`src/rtl/bcd_to_bin_converter_pkg.sv`:
```
// Shared definitions for the BCD-to-binary converter.
// Holds the controller state encoding, the per-digit correction constants
// used by the reverse double-dabble step, and the BCD digit validity limit.
package bcd_to_bin_converter_pkg;

    typedef enum logic [1:0] {
        IDLE  = 2'd0,
        SHIFT = 2'd1,
        DONE  = 2'd2
    } state_t;

    // A digit at or above this value after a right shift had a carry-in
    // worth 8 that must become 5 (decimal weight), hence subtract 3.
    localparam logic [3:0] SUB3_THRESH = 4'd8;
    localparam logic [3:0] SUB3_VALUE  = 4'd3;

    // Largest legal BCD digit.
    localparam logic [3:0] BCD_MAX = 4'd9;

endpackage

```
`src/rtl/bcd_to_bin_converter_sub3.sv`:
```
// Combinational single-digit corrector for reverse double-dabble.
// Ports:
//   din  [3:0]  digit after the right shift
//   dout [3:0]  din - 3 when din >= 8, otherwise din (4-bit, no borrow out)
module bcd_digit_sub3
    import bcd_to_bin_converter_pkg::*;
(
    input  logic [3:0] din,
    output logic [3:0] dout
);

    assign dout = (din >= SUB3_THRESH) ? (din - SUB3_VALUE) : din;

endmodule

```
`src/rtl/bcd_to_bin_converter.sv`:
```
// Sequential packed-BCD to unsigned binary converter (reverse double-dabble).
// A conversion shifts {bcd, bin} right BIN_W times, correcting every BCD
// digit that lands at >= 8 by subtracting 3. Inputs with a digit > 9 are
// rejected immediately with err set and a zero result.
// Ports:
//   clk      rising-edge clock
//   rstn     asynchronous active-low reset
//   start    conversion request, only honoured in IDLE
//   bcd_in   packed BCD input, digit 0 in [3:0], sampled on the accept edge
//   busy     high whenever the converter is not IDLE
//   done     one-cycle pulse marking bin_out/err valid
//   err      input contained an invalid digit; held until the next accept
//   bin_out  binary result; held until the next accept
module bcd_to_bin_converter
    import bcd_to_bin_converter_pkg::*;
#(
    parameter int DIGITS = 3,
    parameter int BIN_W  = 10
) (
    input  logic                clk,
    input  logic                rstn,
    input  logic                start,
    input  logic [4*DIGITS-1:0] bcd_in,
    output logic                busy,
    output logic                done,
    output logic                err,
    output logic [BIN_W-1:0]    bin_out
);

    localparam int BCD_W = 4 * DIGITS;
    localparam int CNT_W = $clog2(BIN_W + 1);

    state_t             state_reg, state_next;
    logic [BCD_W-1:0]   bcd_reg, bcd_next;
    logic [BIN_W-1:0]   bin_reg, bin_next;
    logic [CNT_W-1:0]   count_reg, count_next;
    logic [BIN_W-1:0]   bin_out_reg, bin_out_next;
    logic               err_reg, err_next;

    logic [DIGITS-1:0]  digit_bad;
    logic [BCD_W-1:0]   bcd_shift;
    logic [BCD_W-1:0]   bcd_corr;
    logic [BIN_W-1:0]   bin_shift;

    // One shift step: bcd LSB drops into the binary MSB.
    assign bcd_shift = bcd_reg >> 1;
    assign bin_shift = {bcd_reg[0], bin_reg[BIN_W-1:1]};

    genvar gi;
    generate
        for (gi = 0; gi < DIGITS; gi++) begin : g_digit
            assign digit_bad[gi] = (bcd_in[4*gi +: 4] > BCD_MAX);

            bcd_digit_sub3 u_sub3 (
                .din  (bcd_shift[4*gi +: 4]),
                .dout (bcd_corr[4*gi +: 4])
            );
        end
    endgenerate

    always_ff @(posedge clk or negedge rstn) begin
        if (!rstn) begin
            state_reg   <= IDLE;
            bcd_reg     <= '0;
            bin_reg     <= '0;
            count_reg   <= '0;
            bin_out_reg <= '0;
            err_reg     <= 1'b0;
        end else begin
            state_reg   <= state_next;
            bcd_reg     <= bcd_next;
            bin_reg     <= bin_next;
            count_reg   <= count_next;
            bin_out_reg <= bin_out_next;
            err_reg     <= err_next;
        end
    end

    always_comb begin
        state_next   = state_reg;
        bcd_next     = bcd_reg;
        bin_next     = bin_reg;
        count_next   = count_reg;
        bin_out_next = bin_out_reg;
        err_next     = err_reg;

        case (state_reg)
            IDLE: begin
                if (start) begin
                    if (|digit_bad) begin
                        // Reject without shifting; result is reported as zero.
                        bin_out_next = '0;
                        err_next     = 1'b1;
                        state_next   = DONE;
                    end else begin
                        bcd_next   = bcd_in;
                        bin_next   = '0;
                        count_next = CNT_W'(BIN_W);
                        err_next   = 1'b0;
                        state_next = SHIFT;
                    end
                end
            end
            SHIFT: begin
                bcd_next   = bcd_corr;
                bin_next   = bin_shift;
                count_next = count_reg - CNT_W'(1);
                // Last shift: publish the freshly shifted value directly.
                if (count_reg == CNT_W'(1)) begin
                    bin_out_next = bin_shift;
                    state_next   = DONE;
                end
            end
            DONE: begin
                state_next = IDLE;
            end
            default: begin
                state_next = IDLE;
            end
        endcase
    end

    assign busy    = (state_reg != IDLE);
    assign done    = (state_reg == DONE);
    assign err     = err_reg;
    assign bin_out = bin_out_reg;

endmodule

```
`config.mk`:
```
export PLATFORM = ihp-sg13g2
export DESIGN_NAME = bcd_to_bin_converter
export DESIGN_NICKNAME = d
export VERILOG_FILES = /design/src/rtl/bcd_to_bin_converter_pkg.sv /design/src/rtl/bcd_to_bin_converter_sub3.sv /design/src/rtl/bcd_to_bin_converter.sv
export SDC_FILE = /design/constraint.sdc
export NUM_CORES = 1
export LEC_CHECK = 0
export BUFFER_PORTS_ARGS = -buffer_cell sg13g2_buf_2
export CAP_MARGIN = 15
export CORE_MARGIN = 20
export CORE_UTILIZATION = 60
export CTS_CLUSTER_DIAMETER = 60
export CTS_CLUSTER_SIZE = 5
export DETAILED_ROUTE_END_ITERATION = 10
export MAX_ROUTING_LAYER = Metal4
export PLACE_DENSITY = 0.94
export SETUP_SLACK_MARGIN = 0.05
export SKIP_LAST_GASP = 1
export SLEW_MARGIN = 15
export SYNTH_ARGS = -nofsm -noshare
export SYNTH_HDL_FRONTEND = slang
export SYNTH_SLANG_ARGS = --single-unit
```
`constraint.sdc`:
```
create_clock -name clk -period 2.1 [get_ports clk]
set_input_delay 0.315 -clock clk [delete_from_list [all_inputs] [get_ports clk]]
set_output_delay 0.315 -clock clk [all_outputs]
set_load 0.1 [all_outputs]
```
==> flow_metrics.env, run 1 <==
export IMPL_pre_cts_slack_ns=0.669
export IMPL_hold_viol_final=0
export IMPL_synth_nets=197
export IMPL_fin_tns_setup_ns=0
export IMPL_crit_path_start_kind="flip-flop"
export IMPL_fp_dieH_um=115
export IMPL_worstPathCellList="nor2b_2 > nand4_1 > buf_1 > mux2_1 > and2_1"
export IMPL_ys_warn_count=1
export IMPL_ys_ff_latch=38
export IMPL_fp_dieW_um=115
export IMPL_dieArea_um2=13200
export IMPL_cts_made_buffers=9
export IMPL_fin_crit_ns=1.37
export IMPL_area_growth_pct=11.2
export IMPL_detail_route_antenna_nets=0
export IMPL_synth_area_leaders="dfrbpq_1 55%, mux2_1 5.9%, and2_1 5.6%, a21o_1 3.8%, a221oi_1 3.4%"
export IMPL_drt_wl_total_mm=5.73
export IMPL_grt_pass1_wl_mm=9.31
export IMPL_place_gp_congestion=0.686
export IMPL_synth_comb_area_leader="simple AND/OR/NAND/NOR gates"
export IMPL_fin_nets=241
export IMPL_io_buffers=27
export IMPL_cts_setup_buffers=0
export IMPL_fanout_violations=0
export IMPL_finalCoreUtilization_pct=70.3
export IMPL_p_leak_nw=121
export IMPL_muxShareOfSynthArea_pct=5.91
export IMPL_ys_types=26
export IMPL_synth_simple_area_share_pct=19.7
export IMPL_gr_total_overflow=0
export IMPL_clk_latency_ns=0.23
export IMPL_synth_commonest_cells="38 x dfrbpq_1, 21 x and2_1, 11 x inv_1, 11 x mux2_1, 11 x o21ai_1"
export IMPL_routedWlPerCell_um=25.3
export IMPL_dpl_hpwl_mm=4.50
export IMPL_endpoint_kind="flip-flop"
export IMPL_synth_top_flop_cell="dfrbpq_1"
export IMPL_ys_seq_area_share_pct=55.1
export IMPL_avgSynthCellArea_um2=18.6
export IMPL_track_usage_pct=9.19
export IMPL_drv_slew=0
export IMPL_crit_start="state_reg[0]$_DFFE_PN0P_"
export IMPL_ir_worst_vdd_mv=7.65
export IMPL_yosys_area_top_type="dfrbpq_1"
export IMPL_num_antenna_cells=0
export IMPL_total_power_w=0.00231
export IMPL_period_share_pct=65.4
export IMPL_cts_sinks=38
export IMPL_yosysTopAreaCellShare_pct=55.1
export IMPL_synthCells=182
export IMPL_n_tap_cell=0
export IMPL_first_global_vias=1523
export IMPL_first_pass_iters=4
export IMPL_worst_slew_pin_slew_ns=0.351
export IMPL_via_per_inst=6.56
export IMPL_finalSetupViolations=0
export IMPL_clk_pin_slew_worst_paths_ns=0.04
export IMPL_start_util_pct=63.2
export IMPL_cts_root_buf="buf_4"
export IMPL_drc=0
export IMPL_status="complete, no violations"
export IMPL_arrival_ns=1.48
export IMPL_synthesis_area_um2=3380
export IMPL_clockBufferDepth=2
export IMPL_antenna_found_initial=0
export IMPL_powerDensity_nw_per_um2=614
export IMPL_timing_rr_start="state_reg[0]$_DFFE_PN0P_"
export IMPL_synthXorXnorAreaFrac_pct=1.29
export IMPL_worst_slack_ns=0.726
export IMPL_drtIter0Drc=105
export IMPL_grt_max_degree=9
export IMPL_required_ns=2.21
export IMPL_skew_ns=0.00494
export IMPL_max_cap_violations=0
export IMPL_rows=19
export IMPL_fmax_mhz=728
export IMPL_r2r_setup_slack_ns=0.73
export IMPL_rsz0062_at_grt="false"
export IMPL_tritoncts="done"
export IMPL_final_fill_count=245
export IMPL_crit_type="reg -> reg"
export IMPL_htreeDepth=3
export IMPL_drive_gt1_share_pct=17.3
export IMPL_cp_max_fo=7
export IMPL_synth_compound_area_share_pct=12.7
export IMPL_largest_reg_flops=12
export IMPL_cp_slowest_stage_delay_ns=0.36
export IMPL_hold_buffers=0
export IMPL_pin_count=28
export IMPL_cts_resized_gates=0
export IMPL_cp_slowest_cell="nand4_1"
export IMPL_via_count=1482
export IMPL_yosysMostFrequentCell="dfrbpq_1"
export IMPL_slew_headroom_pct=86.0
export IMPL_hp_class="in -> reg"
export IMPL_core_um2=5340
export IMPL_hp_start="bcd_in[11]"
layout make-up:
type / count / area, um2 / area share, %
clock inverters: 2 / 10.9 / 0.290
repair buffers: 42 / 354 / 9.42
multi-input cells: 124 / 1340 / 35.7
clock buffers: 9 / 131 / 3.48
flip-flops and latches: 38 / 1860 / 49.6
inverters: 11 / 59.9 / 1.59
power by group:
group	internal [W]	switching [W]
combinational	0.000217	0.000363
sequential	0.00129	0.000114
clock	0.000160	0.000160
total	0.00167	0.000636
metal layers:
metal	track usage (%)	routed length, um	part of all wire, %	vias to the layer above
Metal1	-	-	-	762
Metal2	17.2	2990	52	679
Metal3	10.1	2530	44	41
Metal4	0	203	3.5	0
Metal5	-	0	0	-
critical path: cells and delay by family (launching register included):
family	cells	cell delay, ns
and+or+nand+nor	3	0.64
DFF	1	0.21
muxes	1	0.18
buffers and inverters	1	0.23
kinds of logic after synthesis:
group / after synthesis
mux: 11
simple gates: 72
buf+inv: 20
xor+xnor: 3
flops: 38
compound gates: 38
stage by stage:
stage	cells	hold WS (ns)	instance area (um2)
after floorplan	182	0.273	3380
after global placement	215	0.285	3610
after detailed placement	215	0.286	3610
after CTS	226	0.281	3760
after global routing	226	0.291	3760
final	226	0.288	3760
cell usage in the layout, fill, tap and decap left out, drive strengths merged:
master,count
a221oi,8
inv,13
a21o,10
nand3,9
nor3,5
nor2b,5
a22oi,3
and4,2
or2,1
mux2,11
and2,21
xnor2,3
buf,51
nor2,8
nand2,10
nand4,6
and3,3
o21ai,11
dfrbpq,38
nand2b,1
a21oi,6
nor4,1
path summary, 6_finish.rpt:
path / to / cells after the start
worst max-delay path: bin_out[7]$_DFFE_PN0P_ / 5
worst min-delay path: bcd_reg[11]$_DFFE_PN0P_ / 3
worst max register to register: bin_out[7]$_DFFE_PN0P_ / 5
worst min register to register: err$_DFFE_PN0P_ / 2
max in group asynchronous: bcd_reg[7]$_DFFE_PN0P_ / 3
min in group asynchronous: bcd_reg[3]$_DFFE_PN0P_ / 1
No activity file was read; power rests on OpenSTA's default activity.
==> inputs of run 2 (changes only) <==
- CORE_UTILIZATION: 60 -> 51
- PLACE_DENSITY: 0.94 -> 0.86
- clock period: 2.1 -> 1.2 ns (I/O delays scaled with it)
==> flow_metrics.env, run 2 (synthesized netlist as in run 1, its figures left out) <==
export IMPL_track_usage_pct=8.09
export IMPL_pin_count=28
export IMPL_detail_route_antenna_nets=0
export IMPL_place_gp_congestion=0.593
export IMPL_endpoint_kind="flip-flop"
export IMPL_grt_max_degree=9
export IMPL_total_power_w=0.00405
export IMPL_clk_latency_ns=0.22
export IMPL_hold_slack_ns=0.162
export IMPL_cp_max_fo=6
export IMPL_final_cell_mix="38 x dfrbpq_1, 30 x buf_2, 21 x and2_1"
export IMPL_hold_viol_final=0
export IMPL_hp_class="in -> reg"
export IMPL_fin_tns_setup_ns=0
export IMPL_drive_gt1_share_pct=18.9
export IMPL_worst_slew_pin_slew_ns=0.236
export IMPL_worstPathCellList="nor2b_2 > nand4_1 > buf_2 > mux2_1 > and2_1"
export IMPL_fp_dieH_um=121
export IMPL_fmax_mhz=916
export IMPL_required_ns=1.30
export IMPL_status="complete, no violations"
export IMPL_drt_metal2_wl_mm=3.02
export IMPL_metal3_length_mm=2.49
export IMPL_clk_pin_slew_worst_paths_ns=0.04
export IMPL_rows=20
export IMPL_slew_headroom_pct=90.6
export IMPL_cts_made_buffers=9
export IMPL_cts_root_buf="buf_4"
export IMPL_n_tap_cell=0
export IMPL_crit_path_start_kind="flip-flop"
export IMPL_multi_input_area_um2=1340
export IMPL_period_share_pct=90.9
export IMPL_via_count=1471
export IMPL_tritoncts="done"
export IMPL_wl_metal4_um=178
export IMPL_start_util_pct=55.1
export IMPL_num_antenna_cells=0
export IMPL_final_common_cell="dfrbpq_1"
export IMPL_largest_reg_flops=12
export IMPL_cp_slowest_stage_delay_ns=0.21
export IMPL_dpl_hpwl_mm=4.37
export IMPL_routedWlPerCell_um=24.4
export IMPL_cts_sinks=38
export IMPL_clockBufferDepth=2
export IMPL_seqCellArea_um2=1860
export IMPL_drv_slew=0
export IMPL_dieArea_um2=14700
export IMPL_powerDensity_nw_per_um2=1060
export IMPL_rsz0062_at_grt="true"
export IMPL_fin_nets=248
export IMPL_crit_type="reg -> reg"
export IMPL_p_leak_nw=163
export IMPL_area_growth_pct=13.6
export IMPL_fanout_violations=0
export IMPL_core_um2=6130
export IMPL_cp_slowest_cell="dfrbpq_1"
export IMPL_first_pass_iters=4
export IMPL_drtIter0Drc=80
export IMPL_gr_total_overflow=0
export IMPL_first_global_vias=1554
export IMPL_arrival_ns=1.19
export IMPL_via_per_inst=6.31
export IMPL_drc=0
export IMPL_max_cap_violations=0
export IMPL_htreeDepth=3
export IMPL_fp_dieW_um=121
export IMPL_io_buffers=27
export IMPL_finalSetupViolations=0
export IMPL_grt_pass1_wl_mm=9.32
export IMPL_fin_crit_ns=1.09
export IMPL_ir_worst_vdd_mv=5.87
export IMPL_antenna_found_initial=0
export IMPL_drt_wl_total_mm=5.69
export IMPL_r2r_setup_slack_ns=0.11
export IMPL_final_fill_count=322
export IMPL_skew_ns=0.00499
run 2: cell count changes in the layout (fill, tap and decap cells not counted), sizes merged:
cell  before  now
buf       51   58
run 2: power by group:
group	internal [W]	switching [W]	total (W)
Combinational	0.000410	0.000638	0.00105
Clock	0.000279	0.000270	0.000549
Sequential	0.00226	0.000191	0.00245
run 2: repair_timing:
item | in CTS | in global routing
setup buffers | 0 | 0
gates resized for setup | 0 | 3
endpoints found under the setup margin | 0 | 14
hold buffers | 0 | 0
run 2: final timing paths:
kind	start	to	cells after the start
min in group asynchronous	rstn	count_reg[1]$_DFFE_PN0P_	1
hold reg to reg	err$_DFFE_PN0P_	err$_DFFE_PN0P_	2
max in group asynchronous	rstn	bin_out[4]$_DFFE_PN0P_	2
setup / recovery	state_reg[0]$_DFFE_PN0P_	bin_out[8]$_DFFE_PN0P_	5
hold / removal	bcd_in[8]	bcd_reg[8]$_DFFE_PN0P_	3
setup reg to reg	state_reg[0]$_DFFE_PN0P_	bin_out[8]$_DFFE_PN0P_	5
run 2: cell type report:
type                            count  area share [%]
Inverter                           11            1.56
Multi-Input combinational cell    124            34.9
Sequential cell                    38            48.5
Clock buffer                        9            3.41
Timing Repair Buffer               49            11.3
Clock inverter                      2           0.284
run 2: worst max-delay path: cells and delay by family, from the launching register on:
| family | cells | cell delay (ns) |
|---|---|---|
| AND/OR/NAND/NOR | 3 | 0.46 |
| buffers and inverters | 1 | 0.17 |
| flip-flops | 1 | 0.21 |
| multiplexers | 1 | 0.14 |
run 2: stage by stage:
| step | instance area (um2) | instances | utilization (%) | setup slack [ns] |
|---|---|---|---|---|
| final | 3840 | 233 | 62.5 | 0.109 |
| after CTS | 3830 | 233 | 62.5 | 0.0869 |
| after detailed placement | 3690 | 222 | 60.1 | 0.0641 |
| after global placement | 3690 | 222 | 60.1 | 0.0924 |
| after floorplan | 3380 | 182 | - | 0.149 |
| after global routing | 3840 | 233 | 62.5 | 0.0399 |
run 2: metal layers:
layer | track usage, % | share of wire (%) | vias to the layer above
Metal1 | - | - | 778
Metal2 | 14.8 | 53 | 664
Metal3 | 9.15 | 44 | 29
Metal4 | 0 | 3.1 | 0
Metal5 | - | 0 | -
==> inputs of run 3 (changes only) <==
- SYNTH_HIERARCHICAL: default -> 1
==> flow_metrics.env, run 3 <==
export IMPL_status="complete, no violations"
export IMPL_r2r_setup_slack_ns=0.14
export IMPL_use_metal2_pct=13.7
export IMPL_io_buffers=27
export IMPL_period_share_pct=88.1
export IMPL_yosys_area_top_type="dfrbpq_1"
export IMPL_use_metal3_pct=7.96
export IMPL_hold_slack_ns=0.190
export IMPL_slew_headroom_pct=91.1
export IMPL_max_cap_violations=0
export IMPL_worstPathCellList="nand2b_2 > nor4_1 > buf_2 > buf_2 > nand2_1 > o21ai_1"
export IMPL_clk_latency_ns=0.22
export IMPL_drtIter0Drc=51
export IMPL_crit_path_start_kind="flip-flop"
export IMPL_drive_gt1_share_pct=21.2
export IMPL_pre_cts_slack_ns=0.0809
export IMPL_yosysMostFrequentCell="nand2_1"
export IMPL_tritoncts="done"
export IMPL_final_cell_mix="41 x nand2_1, 38 x dfrbpq_1, 33 x buf_2"
export IMPL_rows=21
export IMPL_track_usage_pct=7.38
export IMPL_ys_warn_count=6
export IMPL_drc=0
export IMPL_largest_reg_flops=12
export IMPL_clkPwrFrac_pct=12.3
export IMPL_finalCoreUtilization_pct=61.4
export IMPL_via_per_inst=5.88
export IMPL_hold_viol_final=0
export IMPL_crit_top_cell="buf_2"
export IMPL_fanout_violations=0
export IMPL_clk_pin_slew_worst_paths_ns=0.04
export IMPL_yosysTopAreaCellShare_pct=53.1
export IMPL_synth_area_leaders="dfrbpq_1 53%, mux2_1 13%, nand2_1 8.5%, o21ai_1 5.7%, a21oi_1 2.6%"
export IMPL_cts_made_buffers=9
export IMPL_detail_route_antenna_nets=0
export IMPL_internal_power_w=0.00324
export IMPL_cts_sinks=38
export IMPL_clockBufferDepth=2
export IMPL_gr_total_overflow=0
export IMPL_combPwrFrac_pct=28.8
export IMPL_first_global_vias=1495
export IMPL_grt_max_degree=9
export IMPL_fin_nets=260
export IMPL_swShare_pct=26.8
export IMPL_final_common_cell="nand2_1"
export IMPL_endpoint_kind="flip-flop"
export IMPL_synthesis_area_um2=3510
export IMPL_worst_slack_ns=0.143
export IMPL_grt_use_metal4_pct=0.247
export IMPL_first_pass_iters=4
export IMPL_area_growth_pct=14.6
export IMPL_dpl_hpwl_mm=4.39
export IMPL_p_seq_share_pct=58.9
export IMPL_drt_wl_total_mm=5.55
export IMPL_finalSetupViolations=0
export IMPL_stdcell_area_um2=4020
export IMPL_hp_class="in -> async"
export IMPL_worst_slew_pin_slew_ns=0.224
export IMPL_cts_root_buf="buf_4"
export IMPL_p_leak_nw=183
export IMPL_synthCells=191
export IMPL_fp_dieH_um=123
export IMPL_place_gp_congestion=0.623
export IMPL_pin_count=28
export IMPL_num_antenna_cells=0
export IMPL_cp_max_fo=6
export IMPL_ys_ff_latch=38
export IMPL_cp_slowest_cell="dfrbpq_1"
export IMPL_n_tap_cell=0
export IMPL_crit_type="reg -> reg"
export IMPL_drv_slew=0
export IMPL_fin_crit_ns=1.06
export IMPL_powerDensity_nw_per_um2=1100
export IMPL_ys_seq_area_share_pct=53.1
export IMPL_p_sw_w=0.00119
export IMPL_via_count=1441
export IMPL_avgSynthCellArea_um2=18.4
export IMPL_dieArea_um2=15100
export IMPL_synth_commonest_cells="41 x nand2_1, 38 x dfrbpq_1, 26 x mux2_1"
export IMPL_ys_types=27
export IMPL_htreeDepth=3
export IMPL_placement_cell_area_um2=3860
export IMPL_top_usage_layer="Metal2"
export IMPL_antenna_found_initial=0
export IMPL_final_fill_count=332
export IMPL_ir_worst_vdd_mv=7.27
export IMPL_rsz0062_at_grt="true"
export IMPL_required_ns=1.29
export IMPL_fmax_mhz=946
export IMPL_grt_pass1_wl_mm=8.91
export IMPL_fp_dieW_um=123
export IMPL_start_util_pct=53.5
export IMPL_routedWlPerCell_um=22.6
export IMPL_core_um2=6550
export IMPL_skew_ns=0.00282
export IMPL_fin_tns_setup_ns=0
export IMPL_arrival_ns=1.14
export IMPL_cp_slowest_stage_delay_ns=0.23
export IMPL_synth_top_flop_cell="dfrbpq_1"
run 3: cell count changes in the layout (fill, tap and decap cells not counted), moves of 5 or more:
| cell | before | now |
|---|---|---|
| nor3_1 | 5 | 0 |
| mux2_1 | 11 | 26 |
| nand4_1 | 6 | 0 |
| inv_1 | 13 | 4 |
| a21o_1 | 10 | 0 |
| nand2_1 | 10 | 41 |
| a221oi_1 | 8 | 0 |
| o21ai_1 | 11 | 22 |
| xor2_1 | 0 | 6 |
| nand3_1 | 9 | 0 |
| and2_1 | 21 | 1 |
run 3: cell families (layout without fill, tap and decap cells):
group	after synthesis	count (layout)	synth area share, %
AND/OR/NAND/NOR	67	67	15.5
flip-flops	38	38	53.1
AO/OA/AOI/OAI	36	36	9.83
multiplexers	26	26	13.5
buffers and inverters	14	66	4.19
XOR/XNOR	9	9	3.72
other	1	3	0.207
run 3: layer usage:
layer	wire (um)	up-vias
Metal5	0	-
Metal3	2280	22
Metal4	122	0
Metal1	-	782
Metal2	3150	637
run 3: final timing paths:
kind	depth (start not counted)	endpoint	start
min in group clk	3	bcd_reg[8]$_DFFE_PN0P_	bcd_in[8]
worst min-delay path	1	bin_out[5]$_DFFE_PN0P_	rstn
worst max-delay path	6	bin_out[4]$_DFFE_PN0P_	state_reg[1]$_DFFE_PN0P_
worst max register to register	6	bin_out[4]$_DFFE_PN0P_	state_reg[1]$_DFFE_PN0P_
max in group asynchronous	3	bcd_reg[2]$_DFFE_PN0P_	rstn
worst min register to register	2	bin_out[5]$_DFFE_PN0P_	bin_out[5]$_DFFE_PN0P_
run 3: critical path: cells and delay by family (launching register included):
kind                   cells  cell delay, ns
AND/OR/NAND/NOR            3            0.41
flip-flops                 1            0.23
buffers and inverters      2            0.24
AO/OA/AOI/OAI              1            0.05
run 3: area by class of cell:
cell class	instances	area, um2	area share, %
tie cells	3	21.8	0.542
inverters	5	43.5	1.08
multi-input cells	138	1500	37.2
flip-flops and latches	38	1860	46.3
clock inverters	2	10.9	0.271
clock buffers	9	131	3.25
repair buffers	50	455	11.3
run 3: per-stage QoR:
step	cells	power, W
2_1_floorplan	193	0.00359
3_3_place_gp	232	0.00383
3_5_place_dp	232	0.00389
4_1_cts	243	0.00444
5_1_grt	245	0.00465
6_report	245	0.00443
run 3: power groups by stage:
| stage | Clock, W | Combinational, W | Sequential [W] |
|---|---|---|---|
| after floorplan | 0 | 0.00100 | 0.00259 |
| after global placement | 0 | 0.00122 | 0.00261 |
| after detailed placement | 0 | 0.00126 | 0.00263 |
| after CTS | 0.000560 | 0.00127 | 0.00261 |
| after global routing | 0.000606 | 0.00139 | 0.00266 |
| final | 0.000543 | 0.00128 | 0.00261 |
run 3: what timing repair did:
item	CTS	global route
gates resized for setup	0	2
setup endpoints to repair	0	10
hold buffers	0	0
setup buffers	0	2
